[config.mk]
export PLATFORM = asap7
export DESIGN_NAME = hex_line_loader
export DESIGN_NICKNAME = d
export VERILOG_FILES = /design/src/rtl/hex_line_pkg.sv /design/src/rtl/ascii_hex_classify.sv /design/src/rtl/hex_line_loader.sv
export SDC_FILE = /design/constraint.sdc
export NUM_CORES = 1
export LEC_CHECK = 0
export CAP_MARGIN = 0
export CORE_MARGIN = 1
export CORE_UTILIZATION = 44
export CORNER = BC
export CTS_CLUSTER_SIZE = 14
export DETAILED_ROUTE_END_ITERATION = 8
export DONT_BUFFER_PORTS = 1
export SYNTH_ARGS = -nofsm -noshare
export SYNTH_HDL_FRONTEND = slang
export SYNTH_SLANG_ARGS = --single-unit
[constraint.sdc]
# times in ps, capacitances in fF
create_clock -name clk -period 320 [get_ports clk]
set_clock_uncertainty 10 [all_clocks]
set_input_delay 16 -clock clk [delete_from_list [all_inputs] [get_ports clk]]
set_output_delay 16 -clock clk [all_outputs]
set_load 2 [all_outputs]
[src/rtl/hex_line_pkg.sv]
// Shared definitions for the hex line loader and other ASCII decode users:
// control characters, loader state encoding and byte classes.
package hex_line_pkg;

    localparam logic [7:0] ASCII_CR  = 8'h0D;
    localparam logic [7:0] ASCII_LF  = 8'h0A;
    localparam logic [7:0] ASCII_BS  = 8'h08;
    localparam logic [7:0] ASCII_DEL = 8'h7F;

    typedef enum logic [1:0] {
        ST_IDLE,
        ST_COLLECT,
        ST_COMMIT,
        ST_DRAIN
    } state_e;

    typedef enum logic [1:0] {
        CLS_HEX,
        CLS_EOL,
        CLS_BS,
        CLS_INV
    } byte_cls_e;

endpackage

[src/rtl/ascii_hex_classify.sv]
// Combinational ASCII byte classifier: hex digit (with nibble), end of line,
// backspace/delete, or anything else.
module ascii_hex_classify
    import hex_line_pkg::*;
(
    input  logic [7:0] byte_i,
    output byte_cls_e  cls_o,
    output logic [3:0] nib_o
);

    always_comb begin
        cls_o = CLS_INV;
        nib_o = 4'h0;
        if (byte_i >= 8'h30 && byte_i <= 8'h39) begin
            cls_o = CLS_HEX;
            nib_o = byte_i[3:0];
        end else if ((byte_i >= 8'h41 && byte_i <= 8'h46) ||
                     (byte_i >= 8'h61 && byte_i <= 8'h66)) begin
            // 'A'/'a' have low nibble 1, so +9 yields 10..15
            cls_o = CLS_HEX;
            nib_o = byte_i[3:0] + 4'd9;
        end else if (byte_i == ASCII_CR || byte_i == ASCII_LF) begin
            cls_o = CLS_EOL;
        end else if (byte_i == ASCII_BS || byte_i == ASCII_DEL) begin
            cls_o = CLS_BS;
        end
    end

endmodule

[src/rtl/hex_line_loader.sv]
// Assembles hex digits from the UART toggle handshake into a staging buffer
// and commits whole lines to the display. Define HEX_LINE_BACKSPACE_EN for BS editing.
module hex_line_loader
    import hex_line_pkg::*;
#(
    parameter int DIGITS      = 4,
    parameter int TIMEOUT_CYC = 50_000_000
) (
    input  logic                         clk,
    input  logic                         rst,
    input  logic [7:0]                   rx_data,
    input  logic                         rx_toggle,
    output logic [4*DIGITS-1:0]          disp_value,
    output logic                         disp_valid,
    output logic                         commit_pulse,
    output logic                         error_pulse,
    output logic [$clog2(DIGITS+1)-1:0]  digit_count,
    output logic                         busy
);

    localparam int SW = 4 * DIGITS;
    localparam int CW = $clog2(DIGITS + 1);
    localparam int TW = $clog2(TIMEOUT_CYC);
    localparam logic [TW-1:0] TOUT = TW'(TIMEOUT_CYC - 1);

    state_e          state_q, state_d;
    logic            prev_q, prev_d;
    logic [SW-1:0]   staging_q, staging_d;
    logic [CW-1:0]   count_q, count_d;
    logic [TW-1:0]   timer_q, timer_d;
    logic [SW-1:0]   disp_q, disp_d;
    logic            dvalid_q, dvalid_d;
    logic            commit_q, commit_d;
    logic            err_q, err_d;

    byte_cls_e       cls, cls_eff;
    logic [3:0]      nib;
    logic            ev;
    logic            tout;

    ascii_hex_classify u_cls (
        .byte_i (rx_data),
        .cls_o  (cls),
        .nib_o  (nib)
    );

`ifdef HEX_LINE_BACKSPACE_EN
    assign cls_eff = cls;
`else
    assign cls_eff = (cls == CLS_BS) ? CLS_INV : cls;
`endif

    // A toggle seen during COMMIT stays pending until the following edge
    assign ev   = (rx_toggle != prev_q) && (state_q != ST_COMMIT);
    assign tout = !ev && (timer_q == TOUT);

    always_comb begin
        state_d   = state_q;
        prev_d    = prev_q;
        staging_d = staging_q;
        count_d   = count_q;
        timer_d   = '0;
        disp_d    = disp_q;
        dvalid_d  = dvalid_q;
        commit_d  = 1'b0;
        err_d     = 1'b0;

        if (ev) begin
            prev_d = rx_toggle;
        end else if (state_q == ST_COLLECT || state_q == ST_DRAIN) begin
            timer_d = timer_q + TW'(1);
        end

        case (state_q)
            ST_IDLE: begin
                if (ev) begin
                    if (cls_eff == CLS_HEX) begin
                        staging_d      = staging_q << 4;
                        staging_d[3:0] = nib;
                        count_d        = count_q + CW'(1);
                        state_d        = ST_COLLECT;
                    end else if (cls_eff == CLS_INV) begin
                        err_d = 1'b1;
                    end
                end
            end
            ST_COLLECT: begin
                if (ev) begin
                    case (cls_eff)
                        CLS_HEX: begin
                            if (count_q == CW'(DIGITS)) begin
                                err_d   = 1'b1;
                                state_d = ST_DRAIN;
                            end else begin
                                staging_d      = staging_q << 4;
                                staging_d[3:0] = nib;
                                count_d        = count_q + CW'(1);
                            end
                        end
                        CLS_EOL: state_d = ST_COMMIT;
                        CLS_BS: begin
                            staging_d = staging_q >> 4;
                            count_d   = count_q - CW'(1);
                            if (count_q == CW'(1)) state_d = ST_IDLE;
                        end
                        default: begin
                            err_d   = 1'b1;
                            state_d = ST_DRAIN;
                        end
                    endcase
                end else if (tout) begin
                    staging_d = '0;
                    count_d   = '0;
                    state_d   = ST_IDLE;
                end
            end
            ST_COMMIT: begin
                disp_d    = staging_q;
                dvalid_d  = 1'b1;
                commit_d  = 1'b1;
                staging_d = '0;
                count_d   = '0;
                state_d   = ST_IDLE;
            end
            default: begin
                // DRAIN keeps the rejected digits visible until EOL or timeout
                if ((ev && cls_eff == CLS_EOL) || tout) begin
                    staging_d = '0;
                    count_d   = '0;
                    state_d   = ST_IDLE;
                end
            end
        endcase
    end

    always_ff @(posedge clk) begin
        if (!rst) begin
            state_q   <= ST_IDLE;
            prev_q    <= 1'b0;
            staging_q <= '0;
            count_q   <= '0;
            timer_q   <= '0;
            disp_q    <= '0;
            dvalid_q  <= 1'b0;
            commit_q  <= 1'b0;
            err_q     <= 1'b0;
        end else begin
            state_q   <= state_d;
            prev_q    <= prev_d;
            staging_q <= staging_d;
            count_q   <= count_d;
            timer_q   <= timer_d;
            disp_q    <= disp_d;
            dvalid_q  <= dvalid_d;
            commit_q  <= commit_d;
            err_q     <= err_d;
        end
    end

    assign disp_value   = disp_q;
    assign disp_valid   = dvalid_q;
    assign commit_pulse = commit_q;
    assign error_pulse  = err_q;
    assign digit_count  = count_q;
    assign busy         = (state_q != ST_IDLE);

endmodule
### Yosys cells after proc, flatten, opt, wreduce, memory -nomap -nowiden

Cells that the tools add are included.

| operators by class | value |
|---|---|
| add/subtract/negate cells | 4 |
| multipliers | 0 |
| $lt $le $gt $ge | 6 |
| multiplexer cells | 40 |
| divide/modulo/power cells | 0 |
| shift-type cells | 0 |
| reduce and logical (&&, ||, !) cells | 20 |
| eq/ne operators | 23 |
| bitwise gates (word level) | 2 |

Operators with widths:

| operator | count |
|---|---|
| 2-to-1 mux 16 bit | 6 |
| one-hot mux 16 bit (3 select lines) | 1 |
| one-hot mux 16 bit (2 select lines) | 1 |
| adder 26 x 1 -> 26 bit, second input constant | 1 |
| equality test 26 bit, second input constant | 1 |
| equality test 8 x 4 -> 1 bit, second input constant | 3 |
| 2-to-1 mux 2 bit | 11 |
| 2-to-1 mux 3 bit | 6 |
| >= comparator 8 x 7 -> 1 bit, second input constant | 2 |
| <= comparator 8 x 7 -> 1 bit, second input constant | 2 |
| one-hot mux 2 bit (3 select lines) | 2 |
| AND reduction 6 bit | 2 |
| equality test 2 bit, second input constant | 5 |
| one-hot mux 3 bit (3 select lines) | 1 |
| equality test 8 x 7 -> 1 bit, second input constant | 1 |
| >= comparator 8 x 6 -> 1 bit, second input constant | 1 |
| <= comparator 8 x 6 -> 1 bit, second input constant | 1 |
| 2-to-1 mux 4 bit | 2 |
| inequality test 4 bit, second input constant | 2 |
| 2-to-1 mux 1 bit | 7 |
| logical AND 1 bit | 6 |
| inequality test 2 bit, second input constant | 3 |
| one-hot mux 3 bit (2 select lines) | 1 |
| logical OR 1 bit | 5 |
| 18 further kinds | 22 |

| word-level totals | value |
|---|---|
| RAM bits | 0 |
| output and inout bits | 23 |
| ROM bits | 0 |
| latch bits | 0 |
| word-level logic and storage cells | 104 |
| input bits | 11 |
| flip-flop bits (word level) | 67 |
| memories kept | 0 |

### Depth between registers and ports, before layout

Gate-level depths: netlist (run 1).

| logic depth | value |
|---|---|
| depth after elaboration | 13 |
| mapped depth | 9 |
| mapped depth without buffers | 7 |

### Modules after synthesis

From an unflattened synthesis (run 1), not the netlist that was laid out.

| unflattened totals | value |
|---|---|
| cells, all modules | 372 |
| area, all modules | 46.700 µm² |

Modules (own cells, without submodules):

| module | cells each | area an instance (µm²) | sequential area each (µm²) | times used |
|---|---|---|---|---|
| hex_line_loader | 338 | 43.288 | 19.537 | 1 |
| ascii_hex_classify | 34 | 3.412 | 0.000 | 1 |

### Least setup slack after synthesis (run 1)

No wires, ideal clock.

| path | value |
|---|---|
| path type | register to register |
| from | register timer_q[0] |
| to | register timer_q[25] |
| period minus slack after synthesis | 289.3 ps |
| path slack | 30.7 ps |
| arrival | 264.3 ps |
| required time | 295.0 ps |
| cell stages (with the launch flop) | 8 |
| setup time | 15.0 ps |
| buffers on the path | 0 |
| path through | DFFHQNx1 > OR5x1 > OR4x2 > OR4x2 > OR4x2 > OR3x1 > XOR2x2 > AND2x2 |

| between the ends | value |
|---|---|
| word-level cells in the longest chain between the ends | 1 |

Ends and longest elaborated chain:

| what | line | RTL |
|---|---|---|
| from (decl) | hex_line_loader.sv:30 | `logic [TW-1:0] timer_q, timer_d;` |
| from (signal assigned) | hex_line_loader.sv:152 | `timer_q <= timer_d;` |
| adder 26 x 1 -> 26 bit | hex_line_loader.sv:71 | `timer_d = timer_q + TW'(1);` |

No other way between the ends.
A chain may end at the register's enable or synchronous reset.

### Final worst setup path (run 1)

| path | value |
|---|---|
| from | register timer_q[1] |
| to | register timer_q[25] |

The elaborated chain is that of the path after synthesis.

==> metrics.txt, run 1 <==
status complete, no violations; CTS tree built; crit-path max FO 6; Distinct cells, synth 25; top cells by area, synth DFFHQNx1, AND3x1, NAND2x1; CP startpoint kind register; terminus of the critical flop-to-flop path timer_q[25]; Hold EP staging_q[3]; CTS root buf BUFx2; M3 Usage GRT 10.3%; HP Start rx_data[4]; peak supply drop 4.12 mV; fin nets 366; reg2reg setup slack 22 ps; flip-flop and latch count after synthesis 67; Mapped Area 43.9 um2; max frequency 3.35 GHz; vias in the first global route 2564; num rows 36; Initial Util 45.5%; worst min-delay path category input port to register; layout cell share with drive strength beyond 1 28.3%; core area 96.6 um2; ANT cells 0; hold path cells 4; port bufs 0; Post-Place Setup Slack 22.5 ps; post-cts gate resize count 0; M2 wire length 323 um; clock share of power 32.7%; Final Max Slew Viols 0; Final Routed Wirelength 701 um; Hold Fails Final Rpt 0; DR WL M4 55 um; worst-margin pin slew 116 ps; register share of total power 48.3%; wire per inst 1.62 um; final worst slack 21.8 ps; Die X 12.0 um; maxcap violations 0; async set-or-reset flop fraction in the synthesized netlist 0%; Clock Path Buffers 2; CP Data Required Time 348 ps; Num Clock Sinks 67; clock-pin slew on the worst setup and hold paths 28 ps; WP data arrival 326 ps; vias per cell 6.51; period utilization 93.2%; P per Cell Area 15400 nW/um2; Die Span Y 12.0 um; Post-DRT Antenna Nets 0; boundary pin count 34; Synth-to-Final Area Change 10.3%; area leader, netlist DFFHQNx1; final setup fails 0; Total Neg Setup Slack 0 ps; routed vias 2811; GRT M4 Usage 2.66%; reg2reg start timer_q[1]; commonest non-fill, non-tap cell in the layout DFFHQNx1; Crit. End Element register; First DRT Iteration DRCs 113; Num CTS Buffers 9; syn avg cell area 0.128 um2; die area 144 um2; GPL Wtd Cong 0.523; post-synthesis sequential area ratio 44.5%; largest net degree at the start of global routing 41; NetSw 0.232 mW; switch share 31.2%; Clock H-tree levels 3; Most used DFF post-synth DFFHQNx1; drt pass-1 iters 4; GRT overflow 0; drc violations 0; LEAKAGE 31.3 nW; worst-skew pair later-pin latency 48 ps; unrepaired setup endpoints after global routing no; fin crit period 298 ps; Final HPWL DP 467 um; gr usage total 6.05%; critical path class register to register; Syn Nets 353; post-synth top area share 44.5%; M3 WL 305 um; r2r worst-path depth 7; cells after synthesis 342; Pint 0.513 mW; Rel. slew slack 63.9%; global-route wire length before repair 1160 um; GR peak layer M2; Comb pwr share 19.0%; GRT M2 Usage 14.8%; synth warn 1; most frequent cells in the layout DFFHQNx1, AND3x1, NAND2x1
how the worst max path moves through the flow:
stage	start	endpoint	slack, ps	cells past startpoint
floorplan	timer_q[0]	timer_q[25]	31	7
CTS	timer_q[1]	timer_q[25]	23	7
global placement	timer_q[1]	timer_q[25]	25	7
global route	timer_q[1]	timer_q[25]	15	7
detailed placement	timer_q[1]	timer_q[25]	23	7
finish	timer_q[1]	timer_q[25]	22	7
sequential cells by signal, indices dropped and copies added (netlist names):
signal,flops
commit_pulse,1
state_q,2
prev_q,1
error_pulse,1
disp_valid,1
disp_value,16
digit_count,3
timer_q,26
staging_q,16
layout make-up:
type / count / area [um2]
clock buffers: 12 / 1.36
inverters: 37 / 1.62
clock inverters: 4 / 0.846
fillers: 500 / 48.1
flip-flops and latches: 67 / 19.5
multi-input cells: 223 / 21.7
repair buffers: 17 / 1.33
well taps: 72 / 2.10
synth_stat cells (3+ instances only):
cell type,number
BUFx2,15
INVx1,37
XOR2x2,4
OA21x2,13
OR4x2,3
AND4x1,4
OR2x4,3
NOR2x1,19
OR3x4,3
OAI21x1,5
OR2x2,8
DFFHQNx1,67
XNOR2x2,3
OA211x2,19
AO21x1,18
AND2x2,12
AND3x1,44
NAND2x1,41
OR3x1,8
OR4x1,8
logic make-up (layout without fill, tap and decap cells):
logic type             count (synthesis)  in the layout  synth area share [%]
AND/OR/NAND/NOR                      158            158                  32.9
flip-flops                            67             67                  44.5
AO/OA/AOI/OAI                         58             58                  13.9
buffers and inverters                 52             70                  6.18
XOR/XNOR                               7              7                  2.56
critical path, cell delays in order, from the launching register on:
cell and delay, ps:
DFFHQNx1 49, OR5x1 44, OR4x2 41, OR4x2 41, OR4x2 38, OR3x1 26, XOR2x2 26, AND2x2 14
layer usage:
metal,vias to the layer above,share of wire [%]
M7,-,0
M1,1179,-
M2,1496,46
M3,112,44
M6,0,0
M5,0,2.4
M4,24,7.8
stage by stage:
| stage | cells | util [%] | total power [mW] | hold WS [ps] | instance area [um2] |
|---|---|---|---|---|---|
| 3_3_place_gp | 401 | 46.8 | 0.509 | 12.1 | 45.2 |
| 3_5_place_dp | 401 | 46.8 | 0.510 | 12.8 | 45.2 |
| 2_1_floorplan | 342 | - | 0.502 | 17.1 | 43.9 |
| 5_1_grt | 432 | 50.2 | 0.768 | 0.255 | 48.4 |
| 6_report | 432 | 50.2 | 0.746 | 2.51 | 48.4 |
| 4_1_cts | 431 | 50.1 | 0.749 | 1.36 | 48.4 |
power groups by stage:
| stage | Sequential, mW | Combinational (mW) | Clock [mW] |
|---|---|---|---|
| floorplan | 0.370 | 0.131 | 0 |
| global placement | 0.373 | 0.135 | 0 |
| detailed placement | 0.373 | 0.136 | 0 |
| CTS | 0.360 | 0.143 | 0.246 |
| global route | 0.361 | 0.150 | 0.257 |
| finish | 0.360 | 0.142 | 0.244 |
what timing repair did:
action                                  4_1_cts  5_1_grt
endpoints found under the setup margin        0        0
hold buffers                                 14        1
setup buffers                                 0        0
endpoints found under the hold margin        62        1
No activity file was read; power rests on OpenSTA's default activity.
==> run 2: changes to the inputs <==
- RECOVER_POWER: unset -> 100
==> run 2 against run 1 <==
Total power fell by 0.41%. Flip-flop and latch count did not move. Via count fell by 0.25%. Sequential share of layout area rose by 0.073 points. Critical path type unchanged. Critical endpoint unchanged. Largest cell class unchanged.
==> metrics.txt, run 2 (synthesis results as in run 1) <==
status complete, no violations (unchanged); LEAKAGE 31.1 nW (was 31.3 nW); Crit. End Element register (unchanged); worst min-delay path category input port to register (unchanged); num rows 36 (unchanged); GPL Wtd Cong 0.523 (unchanged); Hold WS 2.51 ps (about the same); Post-CTS Setup Repair Bufs 0 (unchanged); WP data arrival 328 ps (was 326 ps); post-cts gate resize count 0 (unchanged); wire per inst 1.63 um (was 1.62 um); core area 96.6 um2 (unchanged); Total Neg Setup Slack 0 ps (unchanged); routed vias 2804 (was 2811); Die X 12.0 um (unchanged); most frequent cells in the layout DFFHQNx1, AND3x1, NAND2x1 (unchanged); cts hold-fix bufs 14 (unchanged); largest net degree at the start of global routing 41 (unchanged); Clock Path Buffers 2 (unchanged); Core Util, Final 50.1% (was 50.2%); Rel. slew slack 63.9% (unchanged); layout cell share with drive strength beyond 1 28.1% (was 28.3%); Largest register FFs 26 (unchanged); vias in the first global route 2564 (unchanged); final setup fails 0 (unchanged); worst-margin pin slew 116 ps (unchanged); boundary pin count 34 (unchanged); fin nets 366 (unchanged); drt pass-1 iters 4 (unchanged); Die Span Y 12.0 um (unchanged); worst-skew pair later-pin latency 48 ps (about the same); CP startpoint kind register (unchanged); critical path startpoint timer_q[1] (unchanged); peak supply drop 4.11 mV (was 4.12 mV); Reg with most FFs timer_q (unchanged); Hold Fails Final Rpt 0 (unchanged); Synth-to-Final Area Change 10.1% (was 10.3%); global-route wire length before repair 1160 um (unchanged); Final HPWL DP 467 um (unchanged); unrepaired setup endpoints after global routing no (unchanged); crit-path max FO 6 (unchanged); max frequency 3.33 GHz (was 3.35 GHz); Final Routed Wirelength 702 um (was 701 um); First DRT Iteration DRCs 113 (unchanged); Initial Util 45.5% (unchanged); reg2reg start timer_q[1] (unchanged); CP Data Required Time 348 ps (about the same); GRT overflow 0 (unchanged); maxcap violations 0 (unchanged); ANT cells 0 (unchanged); die area 144 um2 (unchanged); critical path class register to register (unchanged); period utilization 93.8% (was 93.2%); vias per cell 6.49 (was 6.51); clock-pin slew on the worst setup and hold paths 28 ps (about the same); HP Start rx_data[4] (unchanged); commonest non-fill, non-tap cell in the layout DFFHQNx1 (unchanged); gr usage total 6.05% (unchanged); fin crit period 300 ps (was 298 ps); Num Clock Sinks 67 (unchanged); port bufs 0 (unchanged); CTS root buf BUFx2 (unchanged); Post-DRT Antenna Nets 0 (unchanged); Clock H-tree levels 3 (unchanged); Num CTS Buffers 9 (unchanged); Final Max Slew Viols 0 (unchanged); P per Cell Area 15400 nW/um2 (about the same); drc violations 0 (unchanged); CTS tree built (unchanged)
-- run 2: cell count changes in the layout (fill, tap and decap cells not counted) --
cell,change
BUFx2,+1
BUFx6f,-1
OR4x1,+1
OR4x2,-1
-- run 2: critical path, stage by stage, from the launching register on --
cell,delay (ps)
DFFHQNx1,49
OR5x1,44
OR4x2,40
OR4x1,42
OR4x2,40
OR3x1,26
XOR2x2,26
AND2x2,14
-- run 2: through the flow --
stage / cell area [um2] / cells / setup WS, ps / total power [mW]
3_5_place_dp: 45.2 / 401 / 22.5 / 0.510
6_report: 48.4 / 432 / 19.8 / 0.743
5_1_grt: 48.4 / 432 / 13.2 / 0.765
4_1_cts: 48.4 / 431 / 23.3 / 0.749
3_3_place_gp: 45.2 / 401 / 25.0 / 0.509
2_1_floorplan: 43.9 / 342 / 30.7 / 0.502
-- run 2: per-layer routing --
| metal | wire (um) | vias up | GRT usage, % |
|---|---|---|---|
| M7 | 0 | - | 0 |
| M6 | 0 | 0 | 0 |
| M5 | 17 | 0 | 2.10 |
| M4 | 55 | 24 | 2.66 |
| M3 | 304 | 112 | 10.3 |
| M2 | 324 | 1489 | 14.8 |
| M1 | - | 1179 | - |
-- run 2: path summary, 6_finish.rpt --
| kind | end | slack, ps | cells after the start |
|---|---|---|---|
| max | timer_q[25] | 20 | 7 |
| min | staging_q[3] | 3 | 4 |
| max reg2reg | timer_q[25] | 20 | 7 |
| min reg2reg | timer_q[4] | 36 | 2 |
-- run 2: cell type report --
cell class / count / area, um2
Clock inverter: 4 / 0.846
Inverter: 37 / 1.62
Multi-Input combinational cell: 223 / 21.7
Fill cell: 502 / 48.2
Tap cell: 72 / 2.10
Clock buffer: 12 / 1.36
Sequential cell: 67 / 19.5
Timing Repair Buffer: 17 / 1.25
-- run 2: report_power, final --
group          internal, mW  switching [mW]  total, mW
logic                0.0511          0.0875      0.139
registers             0.347          0.0131      0.360
clock network         0.113           0.131      0.244
==> run 3: changes to the inputs <==
- REMOVE_ABC_BUFFERS: unset -> 1
==> run 3 against run 2 <==
Critical path depth unchanged. Flip-flop and latch count unchanged. Count of clock-buffer cells in the layout up 2. Die area unchanged. Final area down 1.9%. Fmax up 0.89%. Critical path type unchanged. Largest cell class unchanged. Highest routed layer unchanged.
==> metrics.txt, run 3 (synthesis results as in run 1) <==
status complete, no violations (unchanged); largest net degree at the start of global routing 41 (unchanged); fin nets 364 (was 366); critical path startpoint timer_q[1] (unchanged); drc violations 0 (unchanged); period utilization 93.0% (was 93.8%); P per Cell Area 14500 nW/um2 (was 15400 nW/um2); Die X 12.0 um (unchanged); Largest register FFs 26 (unchanged); Clock H-tree levels 3 (unchanged); GPL Wtd Cong 0.524 (was 0.523); layout cell share with drive strength beyond 1 27.5% (was 28.1%); clock-pin slew on the worst setup and hold paths 23 ps (was 28 ps); Reg with most FFs timer_q (unchanged); unrepaired setup endpoints after global routing no (unchanged); critical path's most frequent cell OR4x2 (unchanged); num rows 36 (unchanged); post-cts gate resize count 0 (unchanged); Final Max Slew Viols 0 (unchanged); Final HPWL DP 461 um (was 467 um); wire per inst 1.56 um (was 1.63 um); routed vias 2699 (was 2804); Die Span Y 12.0 um (unchanged); fin crit period 298 ps (was 300 ps); maxcap violations 0 (unchanged); Hold EP staging_q[3] (unchanged); reg2reg start timer_q[1] (unchanged); Clock Path Buffers 2 (unchanged); final worst slack 22.4 ps (was 19.8 ps); First DRT Iteration DRCs 41 (was 113); terminus of the critical flop-to-flop path timer_q[25] (unchanged); Total Neg Setup Slack 0 ps (unchanged); most frequent cells in the layout DFFHQNx1, AND3x1, NAND2x1 (unchanged); worst-skew pair later-pin latency 45 ps (was 48 ps); Post-DRT Antenna Nets 0 (unchanged); die area 144 um2 (unchanged); Crit. End Element register (unchanged); drt pass-1 iters 3 (was 4); worst-margin pin slew 116 ps (about the same); peak per-stage delay on the critical path 48 ps (was 49 ps); worst min-delay path category input port to register (unchanged); CP Data Required Time 348 ps (about the same); HP Start rx_data[4] (unchanged); reg2reg setup slack 22 ps (was 20 ps); commonest non-fill, non-tap cell in the layout DFFHQNx1 (unchanged); vias per cell 6.29 (was 6.49); Hold Fails Final Rpt 0 (unchanged); GRT overflow 0 (unchanged); CP Cell Sequence OR5x1, OR4x2, OR4x1, OR4x2, OR3x1, XOR2x2, AND2x2 (unchanged); Num CTS Buffers 9 (unchanged); crit-path max FO 6 (unchanged); boundary pin count 34 (unchanged); port bufs 0 (unchanged); WP data arrival 326 ps (was 328 ps); max frequency 3.36 GHz (was 3.33 GHz); critical path class register to register (unchanged); Num Clock Sinks 67 (unchanged); final setup fails 0 (unchanged); r2r worst-path depth 7 (unchanged); CTS tree built (unchanged); peak supply drop 3.49 mV (was 4.11 mV); LEAKAGE 30.6 nW (was 31.1 nW); global-route wire length before repair 1130 um (was 1160 um); Final Routed Wirelength 669 um (was 702 um); CTS root buf BUFx2 (unchanged); ANT cells 0 (unchanged); slowest stage cell, crit path DFFHQNx1 (unchanged); hold path cells 4 (unchanged); CP startpoint kind register (unchanged); core area 96.6 um2 (unchanged); Post-Place Setup Slack 22.3 ps (was 22.5 ps); gr usage total 5.88% (was 6.05%); vias in the first global route 2631 (was 2564); Synth-to-Final Area Change 8.00% (was 10.1%); Rel. slew slack 63.7% (was 63.9%); Initial Util 45.5% (unchanged)
[run 3: cell count changes in the layout (fill, tap and decap cells not counted), sizes merged]
cell and change:
CKINVDC -2, INV -1
[run 3: critical path: cells and delay by family, from the launching register on]
family / cells / cell delay, ps
XOR/XNOR: 1 / 25
AND/OR/NAND/NOR: 6 / 205
flip-flops: 1 / 48
[run 3: final cells by class]
| type | count | area (um2) |
|---|---|---|
| tap | 72 | 2.10 |
| fill | 533 | 49.1 |
| sequential | 67 | 19.5 |
| inverter | 37 | 1.62 |
| clock buffer | 14 | 1.27 |
| timing repair buffer | 15 | 1.18 |
| clock inverter | 1 | 0.0729 |
| multi-input combinational | 223 | 21.7 |
[run 3: worst max path at each step]
stage                       end  slack (ps)  cells after the start
finish              timer_q[25]          22                      7
global route        timer_q[25]          14                      7
CTS                 timer_q[25]          23                      7
detailed placement  timer_q[25]          22                      7
global placement    timer_q[25]          25                      7
floorplan           timer_q[25]          31                      7
[run 3: through the flow]
stage	utilization, %	instance area [um2]	total power [mW]	std cells	hold WS [ps]
after floorplan	-	42.8	0.488	327	5.46
after global routing	49.1	47.4	0.713	429	1.71
after detailed placement	46.8	45.2	0.509	401	9.68
final	49.1	47.4	0.690	429	3.73
after CTS	49.1	47.4	0.696	429	1.96
after global placement	46.8	45.2	0.509	401	9.65
[run 3: per-layer routing]
metal | wire (um) | global-route usage, %
M7 | 0 | 0
M3 | 285 | 10.3
M5 | 18 | 2.19
M2 | 316 | 14.0
M6 | 0 | 0
M4 | 48 | 2.55
[run 3: power by group]
part           internal [mW]  switching [mW]
Combinational         0.0534          0.0875
Sequential             0.347          0.0130
Clock                 0.0826           0.107
Total                  0.483           0.207
[run 3: repair_timing]
action                    CTS  global route
setup buffers               0             0
hold buffers               13             0
hold endpoints to repair   64             0
